`src/rtl/rom_arb_pkg.sv`:
```
// Shared types and constants for the boot/monitor ROM read arbiter.
// Latency constants match the two ROM output-register options.
package rom_arb_pkg;

    typedef enum logic {
        IDLE = 1'b0,
        WAIT = 1'b1
    } state_t;

    typedef logic owner_t;

    localparam int LAT_NOREG  = 1;
    localparam int LAT_OUTREG = 2;

endpackage

```
`src/rtl/rr_arbiter_2.sv`:
```
// Two-way round-robin arbiter: combinational grant, registered last_grant.
// Intended for reuse by other shared-memory controllers.
module rr_arbiter_2
    import rom_arb_pkg::*;
(
    input  logic       clock,
    input  logic       reset_n,
    input  logic [1:0] valid_i,
    input  logic       accept_i,
    output logic [1:0] grant_o,
    output owner_t     winner_o
);

    owner_t last_q;
    owner_t winner_d;

    // Contention goes to the port that did not win last; grant is empty with no valid.
    always_comb begin
        winner_d = ~last_q;
        case (valid_i)
            2'b01:   winner_d = 1'b0;
            2'b10:   winner_d = 1'b1;
            default: winner_d = ~last_q;
        endcase
        grant_o           = 2'b00;
        grant_o[winner_d] = valid_i[winner_d];
    end

    assign winner_o = winner_d;

    always_ff @(posedge clock or negedge reset_n) begin
        if (!reset_n) begin
            last_q <= 1'b1;
        end else if (accept_i) begin
            last_q <= winner_d;
        end
    end

endmodule

```
`src/rtl/rom_read_arbiter.sv`:
```
// Shares one single-port synchronous ROM between two read requesters,
// one read in flight, with ROM read latency of 1 or 2 clocks.
module rom_read_arbiter
    import rom_arb_pkg::*;
#(
    parameter int ADDR_WIDTH  = 15,
    parameter int DATA_WIDTH  = 8,
    parameter int ROM_LATENCY = 1
) (
    input  logic                  clock,
    input  logic                  reset_n,
    input  logic                  req0_valid,
    input  logic [ADDR_WIDTH-1:0] req0_addr,
    output logic                  req0_ready,
    output logic [DATA_WIDTH-1:0] req0_rdata,
    output logic                  req0_rvalid,
    input  logic                  req1_valid,
    input  logic [ADDR_WIDTH-1:0] req1_addr,
    output logic                  req1_ready,
    output logic [DATA_WIDTH-1:0] req1_rdata,
    output logic                  req1_rvalid,
    output logic [ADDR_WIDTH-1:0] rom_address,
    input  logic [DATA_WIDTH-1:0] rom_data,
    output logic                  busy
);

    if (ROM_LATENCY != LAT_NOREG && ROM_LATENCY != LAT_OUTREG) begin : g_bad_latency
        $error("rom_read_arbiter: ROM_LATENCY must be 1 or 2");
    end

    localparam logic [1:0] LAT_CNT = 2'(ROM_LATENCY);

    state_t                state_q;
    logic [1:0]            cnt_q;
    owner_t                owner_q;
    logic [ADDR_WIDTH-1:0] rom_addr_q;
    logic [DATA_WIDTH-1:0] rdata0_q;
    logic [DATA_WIDTH-1:0] rdata1_q;
    logic                  rvalid0_q;
    logic                  rvalid1_q;

    logic [1:0]            grant;
    owner_t                winner;
    logic                  accept;
    logic [ADDR_WIDTH-1:0] win_addr_d;

    rr_arbiter_2 u_arb (
        .clock    (clock),
        .reset_n  (reset_n),
        .valid_i  ({req1_valid, req0_valid}),
        .accept_i (accept),
        .grant_o  (grant),
        .winner_o (winner)
    );

    assign req0_ready = (state_q == IDLE) && grant[0];
    assign req1_ready = (state_q == IDLE) && grant[1];
    assign accept     = req0_ready || req1_ready;
    assign win_addr_d = winner ? req1_addr : req0_addr;

    // cnt counts down the ROM latency; capture happens on the edge after it hits zero.
    always_ff @(posedge clock or negedge reset_n) begin
        if (!reset_n) begin
            state_q    <= IDLE;
            cnt_q      <= 2'd0;
            owner_q    <= 1'b0;
            rom_addr_q <= '0;
            rdata0_q   <= '0;
            rdata1_q   <= '0;
            rvalid0_q  <= 1'b0;
            rvalid1_q  <= 1'b0;
        end else begin
            rvalid0_q <= 1'b0;
            rvalid1_q <= 1'b0;
            case (state_q)
                IDLE: begin
                    if (accept) begin
                        rom_addr_q <= win_addr_d;
                        owner_q    <= winner;
                        cnt_q      <= LAT_CNT;
                        state_q    <= WAIT;
                    end
                end
                WAIT: begin
                    if (cnt_q != 2'd0) begin
                        cnt_q <= cnt_q - 2'd1;
                    end else begin
                        if (owner_q == 1'b0) begin
                            rdata0_q  <= rom_data;
                            rvalid0_q <= 1'b1;
                        end else begin
                            rdata1_q  <= rom_data;
                            rvalid1_q <= 1'b1;
                        end
                        state_q <= IDLE;
                    end
                end
            endcase
        end
    end

    assign rom_address = rom_addr_q;
    assign req0_rdata  = rdata0_q;
    assign req1_rdata  = rdata1_q;
    assign req0_rvalid = rvalid0_q;
    assign req1_rvalid = rvalid1_q;
    assign busy        = (state_q == WAIT);

endmodule

```
`config.mk`:
```
export PLATFORM = asap7
export DESIGN_NAME = rom_read_arbiter
export DESIGN_NICKNAME = d
export VERILOG_FILES = /design/src/rtl/rom_arb_pkg.sv /design/src/rtl/rr_arbiter_2.sv /design/src/rtl/rom_read_arbiter.sv
export SDC_FILE = /design/constraint.sdc
export NUM_CORES = 1
export LEC_CHECK = 0
export BUFFER_PORTS_ARGS = -buffer_cell BUFx2_ASAP7_75t_R
export CAP_MARGIN = 10
export CORE_MARGIN = 1.2
export CORE_UTILIZATION = 45
export CORNER = TC
export CTS_CLUSTER_DIAMETER = 30
export CTS_CLUSTER_SIZE = 24
export DETAILED_ROUTE_END_ITERATION = 12
export PLACE_DENSITY_LB_ADDON = 0.3
export SLEW_MARGIN = 20
export SYNTH_ARGS = -nofsm -noshare
export SYNTH_HDL_FRONTEND = slang
export SYNTH_SLANG_ARGS = --single-unit
```
`constraint.sdc`:
```
# times in ps, capacitances in fF
create_clock -name clock -period 318 [get_ports clock]
set_clock_uncertainty 15 [all_clocks]
set_input_delay 63.6 -clock clock [delete_from_list [all_inputs] [get_ports clock]]
set_output_delay 63.6 -clock clock [all_outputs]
set_load 0.5 [all_outputs]
```
==> impl_table.tex, run 1 <==
\begin{tabular}{lr}
\hline
Metric & Value \\
\hline
\multicolumn{2}{l}{\textbf{Routing}} \\
Via count & between 2000 and 2500 \\
Number of routed nets with antenna violations & 0 \\
Final wirelength & 556 um \\
Detailed-route DRC error count & 0 \\
Post-detailed-route wirelength per cell & 1.56 um \\
Initial drt markers & 25 \\
Ratio of routed vias to standard cells & $\sim$5.7 \\
Pre-antenna DRT Iters & 2 \\
\multicolumn{2}{l}{\textbf{Synth}} \\
Share of synthesized flip-flops with an asynchronous set or reset & 100\% \\
Fraction of post-synthesis cell area in the top cell type by area & between 50\% and 60\% \\
Mean instance size in the synthesized netlist & 0.151 um2 \\
Library cell with the largest summed area after synthesis & DFFASRHQNx1\_ASAP7\_75t\_R \\
Post-synth design cell area & 27.9 um2 \\
\#FFs+latches synth & 38 \\
Leading cell types by total area after synthesis & DFFASRHQNx1\_ASAP7\_75t\_R (52\%), AOI22x1\_ASAP7\_75t\_R (7.8\%), AOI21x1\_ASAP7\_75t\_R (6.7\%) \\
Most instantiated flip-flop cell in the synthesis netlist & DFFASRHQNx1\_ASAP7\_75t\_R \\
Sequential-to-total area share from yosys stat & 51.7\% \\
Synthesis warning total & 1 \\
Synth cell types & 21 \\
Number of standard cells after synthesis & 185 \\
\multicolumn{2}{l}{\textbf{Setup path}} \\
Type of element capturing the critical path & output pin \\
Worst setup SP type & flop \\
Data required time at the worst endpoint & 239 ps \\
Setup Crit Path Kind & flop to output pin \\
Data arrival time at the worst-slack endpoint & $\sim$200 ps \\
Maximum fanout along the worst path & 3 \\
\multicolumn{2}{l}{\textbf{Power and ir drop}} \\
Leakage power of the design & $\sim$0.022 uW \\
P\_int & 445 uW \\
Part of the total power dissipated in combinational logic & between 50\% and 60\% \\
Switch share & $\sim$37\% \\
Power share of the sequential group & between 30\% and 40\% \\
Total power density per cell area & $\sim$19000 nW/um2 \\
Sw Pwr & between 200 and 300 uW \\
Clock group share of total power & 10.2\% \\
Worst vdd ir & 0.00392 V \\
\multicolumn{2}{l}{\textbf{Clocking}} \\
Clock latency on the worst-skew pair & about 55 ps \\
CTS Root Cell & BUFx2\_ASAP7\_75t\_R \\
Clock Tree Buf Depth & 2 \\
Clock tree from TritonCTS & built \\
CTS sink cnt & 38 \\
Clock buffers created by TritonCTS & 5 \\
H-tree depth & 2 \\
Worst-path clk slew & between 40 and 50 ps \\
\multicolumn{2}{l}{\textbf{GRT}} \\
Grt ovf & 0 \\
Global Route Usage Sum & between 6 and 7\% \\
First-pass GRT wire length & roughly 930 um \\
Pin count of the biggest net entering global routing & 31 \\
Vias in the first global route & between 2000 and 2500 \\
\multicolumn{2}{l}{\textbf{Final layout}} \\
Nets & 341 \\
Post-layout instance area & roughly 36 um2 \\
Final Util & between 60\% and 70\% \\
Layout Area Growth over Synthesis & 29.8\% \\
Top library cells by usage in the layout, fill and taps aside & BUFx2\_ASAP7\_75t\_R (82), INVx1\_ASAP7\_75t\_R (39), DFFASRHQNx1\_ASAP7\_75t\_R (38), TIEHIx1\_ASAP7\_75t\_R (38), AND2x2\_ASAP7\_75t\_R (18) \\
Most common cell after layout, fill and taps aside & BUFx2\_ASAP7\_75t\_R \\
Share of final-layout standard cells stronger than drive strength 1 & between 40\% and 50\% \\
Filler-free cell count of the finished design & around 360 \\
Number of diodes added for antenna fixing & 0 \\
\multicolumn{2}{l}{\textbf{Floorplan}} \\
Site Rows & 28 \\
Placeable core region & 58.8 um2 \\
Initial core utilization & between 40\% and 50\% \\
Number of I/O pins & 78 \\
Height of the die & 10.3 um \\
Horizontal die dimension & roughly 10 um \\
Die area & roughly 110 um2 \\
\multicolumn{2}{l}{\textbf{STA}} \\
Total count of max-transition violations in the final report & 0 \\
Final number of hold-violating endpoints & 0 \\
Number of failing setup endpoints in the final timing report & 0 \\
Setup repair after global routing missed its margin & false \\
Worst slew slack as a fraction of its limit & between 50\% and 60\% \\
Highest clock rate & $\sim$3600 MHz \\
Final worst path period need & 274 ps \\
Worst hold slack & $\sim$9 ps \\
Transition at the pin with the smallest max-transition slack & between 100 and 150 ps \\
Post-route setup TNS & 0 ps \\
Final worst-path cycle share & between 80 and 90\% \\
\multicolumn{2}{l}{\textbf{Placed design}} \\
Total cell area at the placement stage & 35.5 um2 \\
HPWL reported at the end of detailed placement & approximately 440 um \\
Global placement routability congestion & between 0.5 and 0.6 \\
Number of port buffers & between 70 and 80 \\
Cell count after placement & between 300 and 400 \\
\multicolumn{2}{l}{\textbf{Job}} \\
Number of violations of the max-capacitance limit & 0 \\
\multicolumn{2}{l}{\textbf{Outcome}} \\
Result of the run & completed \\
\multicolumn{2}{l}{\textbf{Hold path}} \\
Hold Crit Class & input pin to flop \\
\hline
\end{tabular}
[worst max-delay path, stage by stage, from the launching register on]
cell                     delay, ps
DFFASRHQNx1_ASAP7_75t_R         70
INVx1_ASAP7_75t_R               19
OA211x2_ASAP7_75t_R             34
BUFx2_ASAP7_75t_R               20
[what timing repair did]
action | 4_1_cts | 5_1_grt
endpoints found under the setup margin | 1 | 0
endpoints found under the hold margin | 0 | 0
setup buffers | 1 | 0
gates resized for setup | 0 | 0
hold buffers | 0 | 0
[state kept, by name, summed over array words and instances, names as in the netlist]
| register | cells |
|---|---|
| owner_q | 1 |
| req0_rdata | 8 |
| cnt_q | 2 |
| req0_rvalid | 1 |
| req1_rvalid | 1 |
| u_arb.last_q | 1 |
| rom_address | 15 |
| busy | 1 |
| req1_rdata | 8 |
[power by group through the flow]
stage	Sequential, uW	Combinational (uW)	Clock [uW]
after floorplan	277	287	0
after detailed placement	287	352	0
after global placement	286	348	0
after CTS	276	360	72.4
final	275	355	71.8
after global routing	280	381	77.3
[per-stage QoR]
| stage | worst slack (ps) | total power [uW] |
|---|---|---|
| after floorplan | 97.1 | 563 |
| after global placement | 59.4 | 633 |
| after detailed placement | 58.2 | 638 |
| after CTS | 42.7 | 709 |
| after global routing | 32.5 | 738 |
| final | 43.6 | 702 |
[path summary, 6_finish.rpt]
check                          startpoint              end  slack [ps]  cells past startpoint
hold / removal                rom_data[7]    req0_rdata[7]           9                      2
max in group asynchronous         reset_n         cnt_q[0]         197                      2
setup / recovery             u_arb.last_q       req0_ready          44                      3
min in group asynchronous         reset_n  rom_address[12]          10                      1
setup reg to reg                     busy   rom_address[6]          59                      6
hold reg to reg            rom_address[3]   rom_address[3]          40                      1
[per-layer routing]
layer  global-route usage (%)  wire [um]  part of all wire, %
M3                       12.0        243                   44
M7                          0          0                    0
M5                       4.78         60                   11
M6                          0          0                    0
M4                       2.83         45                  8.1
M2                       14.1        206                   37
[cell type report]
type	count	area (um2)
tie	38	1.66
clock buffer	5	0.365
tap	56	1.63
fill	335	22.6
clock inverter	3	0.248
inverter	42	1.94
timing repair buffer	80	5.93
multi-input combinational	94	9.97
sequential	38	14.4
[cell families after synthesis]
logic type	Yosys count	share of synthesized area (%)
AOI/OAI and AO/OA	53	22.5
buffers and inverters	52	12.3
and+or+nand+nor	39	12.3
DFF	38	51.7
adders and majority gates	2	0.942
other	1	0.157
[cells in the mapped netlist, types with 4 or more instances]
cell type,instances
AND2x2_ASAP7_75t_R,18
AO21x1_ASAP7_75t_R,4
AO21x2_ASAP7_75t_R,16
AOI21x1_ASAP7_75t_R,16
AOI22x1_ASAP7_75t_R,15
BUFx6f_ASAP7_75t_R,5
DFFASRHQNx1_ASAP7_75t_R,38
INVx1_ASAP7_75t_R,39
NAND2x1_ASAP7_75t_R,15
Note: power is estimated with default switching activity, not from simulation.
==> run 2, diff against run 1 <==
==> constraint.sdc (replaced) <==
# times in ps, capacitances in fF
create_clock -name clock -period 290 [get_ports clock]
set_clock_uncertainty 15 [all_clocks]
set_input_delay 14.5 -clock clock [delete_from_list [all_inputs] [get_ports clock]]
set_output_delay 14.5 -clock clock [all_outputs]
set_load 0.5 [all_outputs]
==> run 2 against run 1 <==
Power grew 26%. Largest cell class unchanged. Utilization grew 14 points. Via count grew 28%. Hold slack lost 8.3 ps. Flip-flop and latch count is the same. Design area grew 24%. Non-clock buffer count grew 113. Combinational power grew 36%. Critical endpoint is now rom_address[12]. Critical path type is now flop to flop. Register-to-register slack lost 51 ps. Sequential power grew 11%. First-iteration DRC count grew 120%. Sequential share of layout area shrank 7.6 points.
==> impl_table.tex, run 2 (synthesis gave the netlist of run 1 again) <==
\begin{tabular}{lr}
\hline
Metric & Value \\
\hline
\multicolumn{2}{l}{\textbf{Clocking}} \\
H-tree depth & 2 \\
Clock tree from TritonCTS & built \\
Post-CTS Setup Inserts & 0 \\
CTS Root Cell & BUFx2\_ASAP7\_75t\_R \\
Clock latency on the worst-skew pair & between 50 and 60 ps \\
CTS sink cnt & 38 \\
Clock buffers created by TritonCTS & 5 \\
Worst-path clk slew & roughly 36 ps \\
Cells resized by post-CTS repair & 0 \\
Clock Tree Buf Depth & 2 \\
\multicolumn{2}{l}{\textbf{STA}} \\
Total count of max-transition violations in the final report & 0 \\
Number of failing setup endpoints in the final timing report & 0 \\
Setup repair after global routing missed its margin & false \\
Final worst path period need & 283 ps \\
Transition at the pin with the smallest max-transition slack & $\sim$95 ps \\
Final worst-path cycle share & a little over nine tenths \\
Worst hold slack & about 0.76 ps \\
Highest clock rate & roughly 3500 MHz \\
Post-route setup TNS & 0 ps \\
Worst slew slack as a fraction of its limit & 70.4\% \\
Final number of hold-violating endpoints & 0 \\
\multicolumn{2}{l}{\textbf{Power and ir drop}} \\
Sw Pwr & between 300 and 400 uW \\
P\_int & slightly below 600 uW \\
Part of the total power dissipated in combinational logic & between 50\% and 60\% \\
Switch share & around a third \\
Leakage power of the design & 0.0309 uW \\
Power share of the sequential group & 34.5\% \\
Clock group share of total power & between 10\% and 20\% \\
Total power density per cell area & between 15000 and 20000 nW/um2 \\
Worst vdd ir & around 0.0049 V \\
\multicolumn{2}{l}{\textbf{GRT}} \\
Pin count of the biggest net entering global routing & 33 \\
Grt ovf & 0 \\
Global Route Usage Sum & 8.03\% \\
First-pass GRT wire length & 1.12 mm \\
Vias in the first global route & $\sim$2500 \\
\multicolumn{2}{l}{\textbf{Setup path}} \\
Type of element capturing the critical path & flop \\
Maximum fanout along the worst path & 32 \\
Data required time at the worst endpoint & around 310 ps \\
CP cell instances & INVx4 > OR2x2 > BUFx10 > AOI21x1 > BUFx2 > AOI22x1 > BUFx2 \\
Setup Crit Path Kind & flop to flop \\
Slowest library cell on the worst path & DFFASRHQNx1\_ASAP7\_75t\_R \\
Most numerous cell on the critical path & BUFx2\_ASAP7\_75t\_R \\
Worst setup SP type & flop \\
Data arrival time at the worst-slack endpoint & approximately 300 ps \\
Highest cell delay on the worst timing path & around 84 ps \\
\multicolumn{2}{l}{\textbf{Routing}} \\
Number of routed nets with antenna violations & 0 \\
Ratio of routed vias to standard cells & 5.48 \\
Initial drt markers & 54 \\
DR WL M4 & just over 60 um \\
Final wirelength & between 600 and 700 um \\
Pre-antenna DRT Iters & 4 \\
Detailed-route DRC error count & 0 \\
WL M3 & 354 um \\
Post-detailed-route wirelength per cell & 1.46 um \\
M2 layer wirelength in the final routing & 207 um \\
Via count & $\sim$2600 \\
\multicolumn{2}{l}{\textbf{Final layout}} \\
Most common cell after layout, fill and taps aside & BUFx2\_ASAP7\_75t\_R \\
Number of flip-flops under the largest register name & 15 \\
Post-layout instance area & roughly 45 um2 \\
Top library cells by usage in the layout, fill and taps aside & BUFx2\_ASAP7\_75t\_R (196), INVx1\_ASAP7\_75t\_R (39), DFFASRHQNx1\_ASAP7\_75t\_R (38), TIEHIx1\_ASAP7\_75t\_R (38), AND2x2\_ASAP7\_75t\_R (18) \\
Fillcell total & approximately 310 \\
Number of diodes added for antenna fixing & 0 \\
Final Util & 76.0\% \\
Area of combinational cells with multiple inputs & 9.97 um2 \\
Share of final-layout standard cells stronger than drive strength 1 & 58.8\% \\
Nets & between 400 and 500 \\
FF+latch area & about 14 um2 \\
Layout Area Growth over Synthesis & 60.3\% \\
\multicolumn{2}{l}{\textbf{Outcome}} \\
Result of the run & completed \\
\multicolumn{2}{l}{\textbf{Floorplan}} \\
Horizontal die dimension & $\sim$10 um \\
Initial core utilization & between 40\% and 50\% \\
Placeable core region & around 59 um2 \\
Height of the die & 10.3 um \\
Die area & 105 um2 \\
Site Rows & 28 \\
Number of I/O pins & just under 80 \\
\multicolumn{2}{l}{\textbf{Job}} \\
Number of violations of the max-capacitance limit & 0 \\
\multicolumn{2}{l}{\textbf{Placed design}} \\
Total cell area at the placement stage & 35.6 um2 \\
HPWL reported at the end of detailed placement & around 450 um \\
Number of port buffers & 77 \\
Global placement routability congestion & about 0.58 \\
\multicolumn{2}{l}{\textbf{Hold path}} \\
Hold Crit Class & input pin to flop \\
\hline
\end{tabular}
[run 2: cell types whose count changed in the layout (fill, tap and decap cells not counted)]
cell                previous run  this run
BUFx2_ASAP7_75t_R             82       196
BUFx6f_ASAP7_75t_R             1         0
BUFx10_ASAP7_75t_R             0         2
INVx3_ASAP7_75t_R              3         2
INVx4_ASAP7_75t_R              3         1
BUFx8_ASAP7_75t_R              0         1
[run 2: repair_timing]
item / in CTS / in global routing
hold buffers: 101 / 12
endpoints found under the hold margin: 54 / 12
setup endpoints to repair: 0 / 0
[run 2: per-stage QoR]
| step | std cells | worst slack, ps | power, uW |
|---|---|---|---|
| floorplan | 222 | 69.1 | 618 |
| detailed placement | 348 | 50.3 | 704 |
| finish | 469 | 7.17 | 886 |
| CTS | 457 | 22.2 | 880 |
| global route | 469 | 8.25 | 923 |
| global placement | 348 | 53.4 | 700 |
[run 2: layer usage]
metal  part of all wire (%)  up-vias  GRT usage [%]
M7                        0        -              0
M6                        0        0              0
M1                        -      994              -
M5                      8.6        0           4.86
M3                       52      190           16.7
M4                      9.1       61           2.90
M2                       30     1326           14.8
[run 2: layout make-up]
cell class                 instances  share of cell area (%)
sequential                        38                    32.3
tie                               38                    3.72
multi-input combinational         94                    22.3
timing repair buffer             193                    31.9
tap                               56                    3.66
inverter                          42                    4.34
clock buffer                       8                    1.83
[run 2: power by group through the flow]
stage / Sequential, uW / Combinational (uW) / Clock [uW]
3_5_place_dp: 311 / 393 / 0
6_report: 306 / 483 / 96.8
3_3_place_gp: 310 / 390 / 0
2_1_floorplan: 303 / 314 / 0
4_1_cts: 306 / 477 / 96.4
5_1_grt: 311 / 512 / 101
[run 2: path summary, 6_finish.rpt]
check	cells past startpoint	startpoint	slack [ps]	end
max reg2reg	7	busy	7	rom_address[12]
min reg2reg	2	rom_address[2]	58	rom_address[2]
min	5	req0_addr[2]	0.8	rom_address[2]
max in group asynchronous	5	reset_n	186	u_arb.last_q
max	7	busy	7	rom_address[12]
min in group asynchronous	5	reset_n	7	req1_rdata[1]
[run 2: worst max-delay path, delay by kind of cell (launching register included)]
kind / cells / cell delay (ps)
AO/OA/AOI/OAI: 2 / 32
buffers and inverters: 4 / 90
AND/OR/NAND/NOR: 1 / 22
flip-flops: 1 / 84
